**config.mk**
```make
export PLATFORM = asap7
export DESIGN_NAME = lsu_mem_ctrl
export DESIGN_NICKNAME = d
export VERILOG_FILES = /design/src/rtl/lsu_pkg.sv /design/src/rtl/player_input_reg.sv /design/src/rtl/lsu_mem_ctrl.sv
export SDC_FILE = /design/constraint.sdc
export NUM_CORES = 1
export LEC_CHECK = 0
export ABC_AREA = 1
export BUFFER_PORTS_ARGS = -buffer_cell BUFx2_ASAP7_75t_R
export CORE_UTILIZATION = 28
export CORNER = TC
export CTS_BUF_LIST = BUFx16f_ASAP7_75t_R
export CTS_CLUSTER_SIZE = 10
export DETAILED_ROUTE_END_ITERATION = 7
export SLEW_MARGIN = 10
export SYNTH_ARGS = -nofsm -noshare
export SYNTH_HDL_FRONTEND = slang
export SYNTH_SLANG_ARGS = --single-unit
```
**constraint.sdc**
```tcl
# times in ps, capacitances in fF
create_clock -name clk -period 345 [get_ports clk]
set_clock_uncertainty 20 [all_clocks]
set_input_delay 69 -clock clk [delete_from_list [all_inputs] [get_ports clk]]
set_output_delay 69 -clock clk [all_outputs]
set_load 2 [all_outputs]
```
**src/rtl/lsu_pkg.sv**
```systemverilog
// Shared types and constants for the load/store controller.
package lsu_pkg;

    typedef enum logic [1:0] {
        IDLE,
        ISSUE,
        RD_WAIT
    } lsu_state_t;

    localparam int FLAG_OFS = 0;
    localparam int VAL_OFS  = 1;

    localparam logic [15:0] MMIO_BASE_DEF = 16'hFFFE;

endpackage

```
**src/rtl/player_input_reg.sv**
```systemverilog
// Player-input flag/value holding register; a set on the same edge as a
// clear wins so an event arriving during a read-and-clear is never lost.
module player_input_reg
    import lsu_pkg::*;
#(
    parameter int WIDTH = 16
) (
    input  logic             clk,
    input  logic             reset_n,
    input  logic             set,
    input  logic [WIDTH-1:0] set_val,
    input  logic             clr,
    output logic             flag,
    output logic [WIDTH-1:0] value
);

    always_ff @(posedge clk or negedge reset_n) begin
        if (!reset_n) begin
            flag  <= 1'b0;
            value <= '0;
        end else if (set) begin
            flag  <= 1'b1;
            value <= set_val;
        end else if (clr) begin
            flag <= 1'b0;
        end
    end

endmodule

```
**src/rtl/lsu_mem_ctrl.sv**
```systemverilog
// Load/store initiator for the synchronous-read data RAM. Define LSU_MMIO_EN
// to add the two-word player-input window at MMIO_BASE.
module lsu_mem_ctrl
    import lsu_pkg::*;
#(
    parameter int                       WIDTH         = 16,
    parameter int                       RAM_ADDR_BITS = 16,
    parameter logic [RAM_ADDR_BITS-1:0] MMIO_BASE     = MMIO_BASE_DEF
) (
    input  logic                     clk,
    input  logic                     reset_n,
    input  logic                     req,
    input  logic                     we,
    input  logic [RAM_ADDR_BITS-1:0] addr,
    input  logic [WIDTH-1:0]         wdata,
    output logic                     ready,
    output logic                     done,
    output logic [WIDTH-1:0]         rdata,
    output logic                     mem_en,
    output logic                     mem_write,
    output logic                     mem_read,
    output logic [RAM_ADDR_BITS-1:0] mem_adr,
    output logic [WIDTH-1:0]         mem_writedata,
    input  logic [WIDTH-1:0]         mem_data,
    input  logic                     player_strobe,
    input  logic [WIDTH-1:0]         player_val
);

    lsu_state_t       state, state_nxt;
    logic             accept;
    logic             done_nxt;
    logic             is_mmio;
    logic             load_q;
    logic             mmio_q;
    logic [WIDTH-1:0] mmio_rdata;

    assign accept = req && ready;

`ifdef LSU_MMIO_EN
    logic [RAM_ADDR_BITS:0] addr_x, base_x;
    logic                   hit_flag, hit_val;
    logic                   ofs_q;
    logic                   flag_clr;
    logic                   flag;
    logic [WIDTH-1:0]       value;

    // Compare one bit wider so a base at the top of the space cannot wrap to 0.
    assign addr_x   = {1'b0, addr};
    assign base_x   = {1'b0, MMIO_BASE};
    assign hit_flag = (addr_x == base_x + (RAM_ADDR_BITS+1)'(FLAG_OFS));
    assign hit_val  = (addr_x == base_x + (RAM_ADDR_BITS+1)'(VAL_OFS));
    assign is_mmio  = hit_flag || hit_val;

    always_ff @(posedge clk or negedge reset_n) begin
        if (!reset_n)
            ofs_q <= 1'b0;
        else if (accept)
            ofs_q <= hit_val;
    end

    // Reading the value or writing the flag word acknowledges the event.
    assign flag_clr   = (state == ISSUE) && mmio_q && (load_q ? ofs_q : !ofs_q);
    assign mmio_rdata = ofs_q ? value : {{(WIDTH-1){1'b0}}, flag};

    player_input_reg #(
        .WIDTH (WIDTH)
    ) u_player (
        .clk     (clk),
        .reset_n (reset_n),
        .set     (player_strobe),
        .set_val (player_val),
        .clr     (flag_clr),
        .flag    (flag),
        .value   (value)
    );
`else
    logic unused_player;

    assign is_mmio       = 1'b0;
    assign mmio_rdata    = '0;
    assign unused_player = ^{player_strobe, player_val};
`endif

    always_comb begin
        state_nxt = state;
        done_nxt  = 1'b0;
        ready     = 1'b0;
        case (state)
            IDLE: begin
                ready = 1'b1;
                if (req)
                    state_nxt = ISSUE;
            end
            ISSUE: begin
                if (load_q && !mmio_q) begin
                    state_nxt = RD_WAIT;
                end else begin
                    state_nxt = IDLE;
                    done_nxt  = 1'b1;
                end
            end
            RD_WAIT: begin
                state_nxt = IDLE;
                done_nxt  = 1'b1;
            end
            default: state_nxt = IDLE;
        endcase
    end

    always_ff @(posedge clk or negedge reset_n) begin
        if (!reset_n) begin
            state         <= IDLE;
            done          <= 1'b0;
            rdata         <= '0;
            mem_en        <= 1'b0;
            mem_write     <= 1'b0;
            mem_read      <= 1'b0;
            mem_adr       <= '0;
            mem_writedata <= '0;
            load_q        <= 1'b0;
            mmio_q        <= 1'b0;
        end else begin
            state <= state_nxt;
            done  <= done_nxt;
            if (accept) begin
                load_q <= !we;
                mmio_q <= is_mmio;
                if (!is_mmio) begin
                    mem_en        <= 1'b1;
                    mem_write     <= we;
                    mem_read      <= !we;
                    mem_adr       <= addr;
                    mem_writedata <= wdata;
                end
            end
            // RAM strobes last exactly the ISSUE cycle; address/data are left held.
            if (state == ISSUE) begin
                mem_en    <= 1'b0;
                mem_write <= 1'b0;
                mem_read  <= 1'b0;
                if (mmio_q && load_q)
                    rdata <= mmio_rdata;
            end
            if (state == RD_WAIT)
                rdata <= mem_data;
        end
    end

endmodule

```
; Yosys cells after proc, flatten, opt, wreduce, memory -nomap -nowiden
; Cells that the tools add are included.
[op_classes]
n_eq_ne = 3
mux = 13
n_reduce_logical = 6
[ops]
columns = operator, count
row1 = $mux 16, 1
row2 = $mux 1, 8
row3 = $mux 2, 2
row4 = $pmux 2 s2, 1
row5 = $reduce_bool 2->1, 2
row6 = $eq 2x1->1 const B, 1
row7 = $eq 2x2->1 const B, 1
row8 = $logic_not 2->1, 1
row9 = $ne 2x2->1 const B, 1
row10 = $pmux 1 s2, 1
row11 = $reduce_and 2->1, 1
row12 = $logic_and 1x1->1, 1
row13 = $logic_not 1->1, 1
[word_totals]
ff_bits = 55
input_bits = 69
out_inout_bits = 53
wordCells = 31

; Logic depth before layout (Yosys ltp)
; Gate-level depths: netlist of run 1.
[depth]
ltp_word = 5
ltp_mapped = 6
mapped_depth_nobuf = 4

; Worst setup path before layout of run 1
; Ideal clock, no wire load.
[synth_path]
path_kind = flip-flop to flip-flop
start = reg state[0]
end = reg rdata[10]
setup_time_ps = 25.9
arrival_time_ps = 195.6
t_required_ps = 299.1
path_slack_ps = 103.6
path_stages_with_launch = 5
n_path_buf = 1
period_less_slack_ps = 241.4
path_cell_list = DFFASRHQNx1 NAND2x1 BUFx3 NOR2x1 AOI21x1
[synth_between]
elab_chain_len = 3
elab_cells_between_ends = 4
classes_between = 2 x eq/ne / 2 x reduce/logical
[synth_lines]
columns = item, line_no
row1 = start: declaration, lsu_mem_ctrl.sv:29  ; lsu_state_t state, state_nxt;
row2 = start signal: assignment, lsu_mem_ctrl.sv:123  ; state <= state_nxt;
row3 = $eq 2x1->1 or $eq 2x2->1 (tied branches), "lsu_mem_ctrl.sv:137, lsu_mem_ctrl.sv:144"
row4 = $reduce_bool 2->1 (no source line), --
row5 = $reduce_and 2->1 (no source line) (*), --
row6 = end signal: assignment, lsu_mem_ctrl.sv:142  ; rdata <= mmio_rdata;
row7 = end signal: assignment, lsu_mem_ctrl.sv:145  ; rdata <= mem_data;
row8 = end: declaration, lsu_mem_ctrl.sv:18  ; output logic [WIDTH-1:0] rdata,
; Every way passes the cells marked *; elsewhere a longest branch is shown, timed or not.
; A chain may end at the register's enable or synchronous reset.

; Worst setup path in the final report of run 1
[layout_path]
start = reg state[1]
end = out ready
[layout_between]
elab_chain_len = 2
[layout_lines]
columns = item, line_no
row1 = $logic_not 2->1, lsu_mem_ctrl.sv:88  ; case (state)
row2 = $mux 1, lsu_mem_ctrl.sv:88
row3 = end: declaration, lsu_mem_ctrl.sv:16  ; output logic ready,
; No other way between the ends.

==> out/metrics.yaml, run 1 <==
required_ps: 256
grt_pass1_vias: 2763
wire_per_inst_um: 1.46
cts.sinks: 55
clock_latency_ps: 41
grt_use_total: 0.0505
num-nets-final: 504
synth_compound_area_frac: 0.257
start_util: 0.286
drt-pass1-iter-count: 2
fin_crit_ps: 292
die_h_um: 13.8
grt_pass1_wl_mm: 1.26
nFillCells: 706
wl_m4_um: 75
ys_ff_latch: 55
ys_warn_count: 1
m3_wirelength_um: 334
cts_buffer_depth: 2
cts.repair_timing.setup_buffer_count: 0
crit_arrival_ps: 203
clk_pin_slew_ps: 14
finalPower_mw: 0.827
postRouteAntennaNets: 0
power_leakage_nw: 32.7
cts_hold_buf: 0
cts_tree: "done"
synth-simple-area-share: 0.0704
max_freq_ghz: 3.42
core_area_um2: 136
wl_m2_um: 292
place_congestion: 0.525
yosysTopAreaCell: "DFFASRHQNx1"
io_buffers: 104
wl_um: 762
hpwl_um: 590
synthAdderAreaFrac: 0
final_cells: 522
synth_cells: 276
synth_cell_type_count: 14
syn_area_um2: 39.0
fp.dieW_um: 13.8
grt_remaining_overflow: 0
synth.avg_cell_area_um2: 0.141
drive_gt1_frac: 0.284
hold_class: "input port to async pin"
antenna_cells: 0
vias_per_cell: 5.21
maxSlewViolCount: 0
timing.hold.ws_ps: 22.5
crit_fanout: 6
synth_top_area_share: 0.535
max_cap_violations: 0
dr_total_vias: 2720
drc: 0
cts_made_buffers: 5
fin_crit_sh: 0.848
area_growth_pct: 35.6
end_kind: "primary output"
ctsHtreeMaxLevel: 2
root_buffer: "BUFx16f"
cts-resized-gates: 0
first_iter_violations: 57
synth_comb_area_leader: "compound AO/OA/AOI/OAI gates"
setup_tns_ps: 0
crit_type: "register to primary output"
rsz0062_at_grt: "no"
p_per_area_nw_per_um2: 15700
setup_violations: 0
ir_drop_mv: 3.55
hold_viol: 0
maxSlewHeadroom: 0.599
worst_slew_pin_slew_ps: 128
placed_cells: 514
synth.area.top_cells: "DFFASRHQNx1 54%, OAI21x1 20%, INVx1 10%"
synth_seq_area_share: 0.535
grt_max_degree: 34
io_pins: 122
cp-start-kind: "register"
num_rows: 43
synthXorXnorAreaFrac: 0
run_status: "finished clean"
die-area_um2: 190
dr.max_layer_used: "M5"
flip-flops by register name, summed over array words and instances (netlist names):
name	count
mem_read	1
load_q	1
state	2
mem_write	1
done	1
rdata	16
mem_en	1
mem_adr	16
mem_writedata	16
layout by cell type, fill, tap and decap left out:
cell type	Yosys	layout
INVx2	1	2
BUFx3	2	4
INVx1	89	88
OAI21x1	67	67
NOR2x1	17	17
NAND2x2	2	2
INVx6	0	1
AND3x1	1	1
NAND2x1	10	10
DFFASRHQNx1	55	55
BUFx6f	4	3
BUFx2	7	104
INVx4	0	2
AOI21x1	19	19
INVx3	1	1
BUFx16f	0	5
TIEHIx1	1	55
critical path, stage by stage (launching register included):
cell and delay [ps]:
DFFASRHQNx1 90, NAND2x2 33, INVx3 13, BUFx2 23
metrics by stage:
stage	util	cell area, µm²	worst slack [ps]
after floorplan	-	41.3	104
after global placement	0.374	50.9	81.5
after detailed placement	0.374	50.9	81.7
after CTS	0.388	52.8	51.3
after global routing	0.388	52.8	45.6
final	0.388	52.8	52.6
kinds of logic after synthesis:
| kind of cell | count (synthesis) |
|---|---|
| other | 1 |
| AND/OR/NAND/NOR | 30 |
| AO/OA/AOI/OAI | 86 |
| flip-flops | 55 |
| buffers and inverters | 104 |
metal layers:
metal | vias up | global-route usage
M1 | 1072 | -
M2 | 1436 | 0.103
M3 | 156 | 0.0951
M4 | 56 | 0.0249
M5 | 0 | 0.0268
M6 | 0 | 0
M7 | - | 0
synthesized netlist by cell type (all sizes together):
cell       count
AND3           1
AOI21         19
BUF           13
DFFASRHQN     55
INV           91
NAND2         12
NOR2          17
OAI21         67
TIEHI          1
final cells by class:
class	instances	area, µm²	share of cell area
sequential	55	20.8	0.395
multi-input combinational	116	12.8	0.242
tap	86	2.51	0.0475
timing repair buffer	111	8.37	0.158
inverter	91	4.04	0.0764
clock inverter	3	0.292	0.00552
tie	55	2.41	0.0455
clock buffer	5	1.60	0.0304
report_power, final:
part           internal, mW  switching, mW
combinational         0.128          0.202
sequential            0.279         0.0367
clock                 0.105         0.0753
total                 0.513          0.314
path summary, 6_finish.rpt:
kind,startpoint,to,slack [ps],cells past startpoint
setup / recovery,state[1],ready,53,3
hold / removal,reset_n,mem_writedata[12],22,1
setup reg to reg,state[1],rdata[11],77,5
hold reg to reg,rdata[14],rdata[14],37,1
max in group asynchronous,reset_n,rdata[10],203,2
min in group clk,addr[13],mem_adr[13],24,3
(Power assumes the default switching activity.)
==> run 2, diff against run 1 <==
clock period = 265 ps   (was 345 ps; I/O delays follow)
==> run 2 against run 1 <==
First-iteration DRC count decreased by 46%. Hold slack got worse by 15 ps. Cell area increased by 0.63%. Register-to-register slack got worse by 43 ps. Sequential cell count unchanged. Sequential power increased by 30%. Die area unchanged. Via count about the same. Power increased by 30%.
==> out/metrics.yaml, run 2 (synthesis gave the netlist of run 1 again) <==
critical_path.cell_chain: "NAND2x2 > INVx3 > BUFx2"
ff2ff_path_depth: 5
place_congestion: 0.523
first_iter_violations: 31
wl_um: 778
area_growth_pct: 36.5
path_delay_family: "flip-flops"
placed_cells: 516
clk_pin_slew_ps: 14
drive_gt1_frac: 0.289
setup_tns_ps: 0
ctsHtreeMaxLevel: 2
postRouteAntennaNets: 0
reg.largest.list: "mem_adr (16), mem_writedata (16), rdata (16)"
r2r-end: "rdata[11]"
dr_total_vias: 2718
ir_drop_mv: 7.00
cts.sinks: 55
worst_slew_pin_slew_ps: 103
grt_pass1_vias: 2720
crit_cells: 3
io_buffers: 104
cpPeakStageDelay_ps: 75
max_freq_ghz: 3.91
p_per_area_nw_per_um2: 20200
max_cap_violations: 0
run_status: "finished clean"
drc: 0
cp-start-kind: "register"
hold_class: "input port to register"
crit_arrival_ps: 182
required_ps: 192
grt_use_total: 0.0525
die-area_um2: 190
cp_num_buf_inv: 2
cts_made_buffers: 5
io_pins: 122
cts_buffer_depth: 2
crit_fanout: 3
cts_hold_buf: 0
rsz0062_at_grt: "no"
cts_tree: "done"
finalPower_mw: 1.07
vias_per_cell: 5.18
fin_crit_sh: 0.964
wire_per_inst_um: 1.48
maxSlewViolCount: 0
setup_violations: 0
maxSlewHeadroom: 0.678
seq_area_um2: 20.8
nFillCells: 699
grt_remaining_overflow: 0
hold_viol: 0
grt_max_degree: 56
power_leakage_nw: 33.4
drt-pass1-iter-count: 3
cts-resized-gates: 0
crit_end: "ready"
end_kind: "primary output"
worst_path_max_delay_cell: "DFFASRHQNx1"
grt_pass1_wl_mm: 1.28
r2r_start: "state[0]"
num_rows: 43
r2r_slack_ps: 34
holdCritStartpoint: "addr[14]"
hpwl_um: 574
num-nets-final: 507
final_cells: 525
fin_crit_ps: 255
startpoint: "state[1]"
final_common_cell: "BUFx2"
crit_type: "register to primary output"
fin_ws_ps: 9.52
fp.dieW_um: 13.8
clock_latency_ps: 42
antenna_cells: 0
root_buffer: "BUFx16f"
mostFrequentLayoutCells: "104 x BUFx2, 88 x INVx1, 67 x OAI21x1"
pre_cts_slack_ps: 25.4
die_h_um: 13.8
start_util: 0.286
multi_input_comb_area_um2: 12.8
core_area_um2: 136
==> run 2: cell count changes in the layout (fill, tap and decap cells not counted) <==
| cell | change |
|---|---|
| INVx2 | +2 |
| INVx4 | -2 |
| BUFx10 | +1 |
| BUFx3 | +1 |
| BUFx6f | +1 |
| INVx3 | +1 |
| INVx6 | -1 |
==> run 2: tightest hold or removal path, stage by stage <==
cell and delay (ps):
BUFx2 15, INVx1 8, OAI21x1 8
==> run 2: power by group <==
| group | internal [mW] | switching [mW] | total, mW |
|---|---|---|---|
| Sequential | 0.364 | 0.0462 | 0.410 |
| Clock | 0.134 | 0.0922 | 0.226 |
| Combinational | 0.171 | 0.265 | 0.437 |
| Total | 0.669 | 0.404 | 1.07 |
==> run 2: area by class of cell <==
type                    instances  area share
flip-flops and latches         55       0.392
tie cells                      55      0.0452
inverters                      91      0.0760
repair buffers                114       0.166
multi-input cells             116       0.240
well taps                      86      0.0472
clock inverters                 3     0.00356
clock buffers                   5      0.0302
==> run 2: how the worst min path moves through the flow <==
stage | to | slack (ps) | cells past startpoint
after floorplan | done | 12 | 0
after global placement | rdata[12] | 37 | 1
after detailed placement | rdata[7] | 38 | 1
after CTS | mem_writedata[1] | 8 | 3
after global routing | mem_adr[14] | 7 | 3
final | mem_adr[14] | 8 | 3
==> run 2: layer usage <==
layer  GRT usage  wire length [µm]
M7             0                 0
M6             0                 0
M5        0.0249                51
M4        0.0296                74
M3         0.101               360
M2         0.104               291
==> run 2: repair_timing <==
| action | CTS | global route |
|---|---|---|
| endpoints found under the setup margin | 1 | 0 |
| setup buffers | 1 | 0 |
| endpoints found under the hold margin | 0 | 0 |
==> run 2: through the flow <==
step	util	hold slack [ps]	area (µm²)
finish	0.391	7.86	53.2
global route	0.391	6.72	53.2
CTS	0.391	7.54	53.2
detailed placement	0.377	38.2	51.3
global placement	0.377	37.2	51.3
floorplan	-	11.8	41.3
==> run 3, diff against run 2 <==
ABC_AREA = unset   (was 1)
==> run 3 against run 2 <==
Hold slack worse by 6.5 ps. Power is 6.1% lower. Final cell count is 9.7% lower. Clock power barely moved. First-iteration DRC count grew 42%. Maximum frequency shrank 0.78%. Sequential power is 6.8% lower. Synthesized cell count is 16% lower. Highest routed layer unchanged.
==> out/metrics.yaml, run 3 <==
cts-resized-gates: 0
clock_latency_ps: 40
sw_frac_of_total: 0.325
placed_cells: 464
fin_crit_sh: 0.972
ir_drop_mv: 7.93
cts.sinks: 55
p_per_area_nw_per_um2: 20700
synthTopCellsByCount: "55 x DFFASRHQNx1, 54 x INVx1, 32 x AND2x2, 26 x AO21x2, 22 x AO21x1"
async_reset_ff_frac: 1.00
ys.flop_type: "DFFASRHQNx1"
grt_pass1_wl_mm: 1.21
drive_gt1_frac: 0.467
grt_max_degree: 36
max_cap_violations: 0
ctsHtreeMaxLevel: 2
p_int_mw: 0.681
power_leakage_nw: 32.8
crit_fanout: 6
drt-pass1-iter-count: 2
place_congestion: 0.530
reg.largest.list: "mem_adr (16), mem_writedata (16), rdata (16)"
cts_made_buffers: 5
grt_pass1_vias: 2531
core_area_um2: 123
hold_class: "input port to async pin"
crit_arrival_ps: 184
run_status: "finished clean"
area_growth_pct: 39.5
cp-start-kind: "register"
maxSlewViolCount: 0
grt_remaining_overflow: 0
wl_um: 742
pre_cts_slack_ps: 2.36
end_kind: "primary output"
fp.dieW_um: 13.2
num-nets-final: 460
vias_per_cell: 5.30
setup_violations: 0
io_buffers: 104
synth_cell_type_count: 21
critical_path.cell_chain: "AND2x2 > BUFx2"
clk_pin_slew_ps: 13
yosysTopAreaCell: "DFFASRHQNx1"
ys_ff_latch: 55
dr_total_vias: 2510
die-area_um2: 173
cts_tree: "done"
fin_ws_ps: 7.52
synth_cells: 231
synth.area.top_cells: "DFFASRHQNx1 60%, AND2x2 8.0%, AO21x2 7.6%"
worst_slew_pin_slew_ps: 102
antenna_cells: 0
ys_warn_count: 1
hold_viol: 0
max_freq_ghz: 3.88
root_buffer: "BUFx16f"
required_ps: 192
crit_type: "register to primary output"
syn_area_um2: 34.8
maxSlewHeadroom: 0.680
synth_top_area_share: 0.599
first_iter_violations: 44
wire_per_inst_um: 1.57
io_pins: 122
drc: 0
synth.most_common_cell: "DFFASRHQNx1"
use_m4: 0.0368
die_h_um: 13.2
worst_path_max_delay_cell: "DFFASRHQNx1"
start_util: 0.283
grt_use_total: 0.0538
postRouteAntennaNets: 0
grt_busiest_layer: "M2"
pwr-share-comb: 0.397
synth.avg_cell_area_um2: 0.151
cts_buffer_depth: 2
final_cells: 474
num_rows: 41
power.switching_mw: 0.327
use_m2: 0.115
mostFrequentLayoutCells: "104 x BUFx2, 55 x INVx1, 55 x DFFASRHQNx1, 55 x TIEHIx1, 32 x AND2x2"
setup_tns_ps: 0
synth_seq_area_share: 0.599
p_clk_frac: 0.224
cpPeakStageDelay_ps: 85
fin_util: 0.395
seqPwrFrac: 0.379
fin_crit_ps: 257
final_common_cell: "BUFx2"
cts_hold_buf: 0
grtUsagem3: 0.0949
hpwl_um: 550
rsz0062_at_grt: "no"
run 3: cells by family after synthesis:
| logic type | share of synthesized area |
|---|---|
| other | 0.00126 |
| DFF | 0.599 |
| and+or+nand+nor | 0.146 |
| AOI/OAI and AO/OA | 0.151 |
| buffers and inverters | 0.103 |
run 3: worst paths after layout:
kind / start / end / slack, ps / depth (start not counted)
max: state[1] / ready / 8 / 2
min: reset_n / mem_writedata[1] / 1 / 1
max reg2reg: state[1] / rdata[0] / 16 / 4
min reg2reg: mem_write / mem_write / 37 / 1
max in group asynchronous: reset_n / mem_adr[10] / 136 / 2
min in group clk: we / mem_read / 6 / 2
run 3: power groups by stage:
stage	Sequential [mW]	Clock (mW)	Combinational [mW]
final	0.382	0.225	0.400
after global routing	0.387	0.236	0.424
after CTS	0.383	0.230	0.404
after detailed placement	0.388	0	0.400
after global placement	0.387	0	0.399
after floorplan	0.385	0	0.269
run 3: cell type report:
cell class	count	area, µm²
repair buffers	109	8.31
well taps	82	2.39
fillers	628	74.6
inverters	56	2.51
tie cells	55	2.41
clock buffers	5	1.60
multi-input cells	109	10.3
flip-flops and latches	55	20.8
clock inverters	3	0.190
run 3: repair_timing:
action                                  in CTS  in global routing
endpoints found under the hold margin        0                  0
setup buffers                                1                  1
pin swaps                                    0                  1
endpoints found under the setup margin       1                 16
run 3: routing by layer:
metal  vias up  share of wire  wire, µm
M1         963              -         -
M2        1337           0.39       291
M3         165           0.42       315
M4          45           0.13       100
M5           0          0.046        34
M6           0              0         0
M7           -              0         0
run 3: through the flow:
step / power, mW / hold WS (ps) / area, µm²
6_report: 1.01 / 1.41 / 48.6
3_3_place_gp: 0.785 / 37.2 / 46.6
5_1_grt: 1.05 / 3.27 / 48.6
4_1_cts: 1.02 / 4.29 / 48.4
3_5_place_dp: 0.788 / 37.4 / 46.6
2_1_floorplan: 0.654 / 11.8 / 37.2
run 3: critical path: cells and delay by family, from the launching register on:
kind	cells	cell delay (ps)
DFF	1	85
and+or+nand+nor	1	36
buffers and inverters	1	22
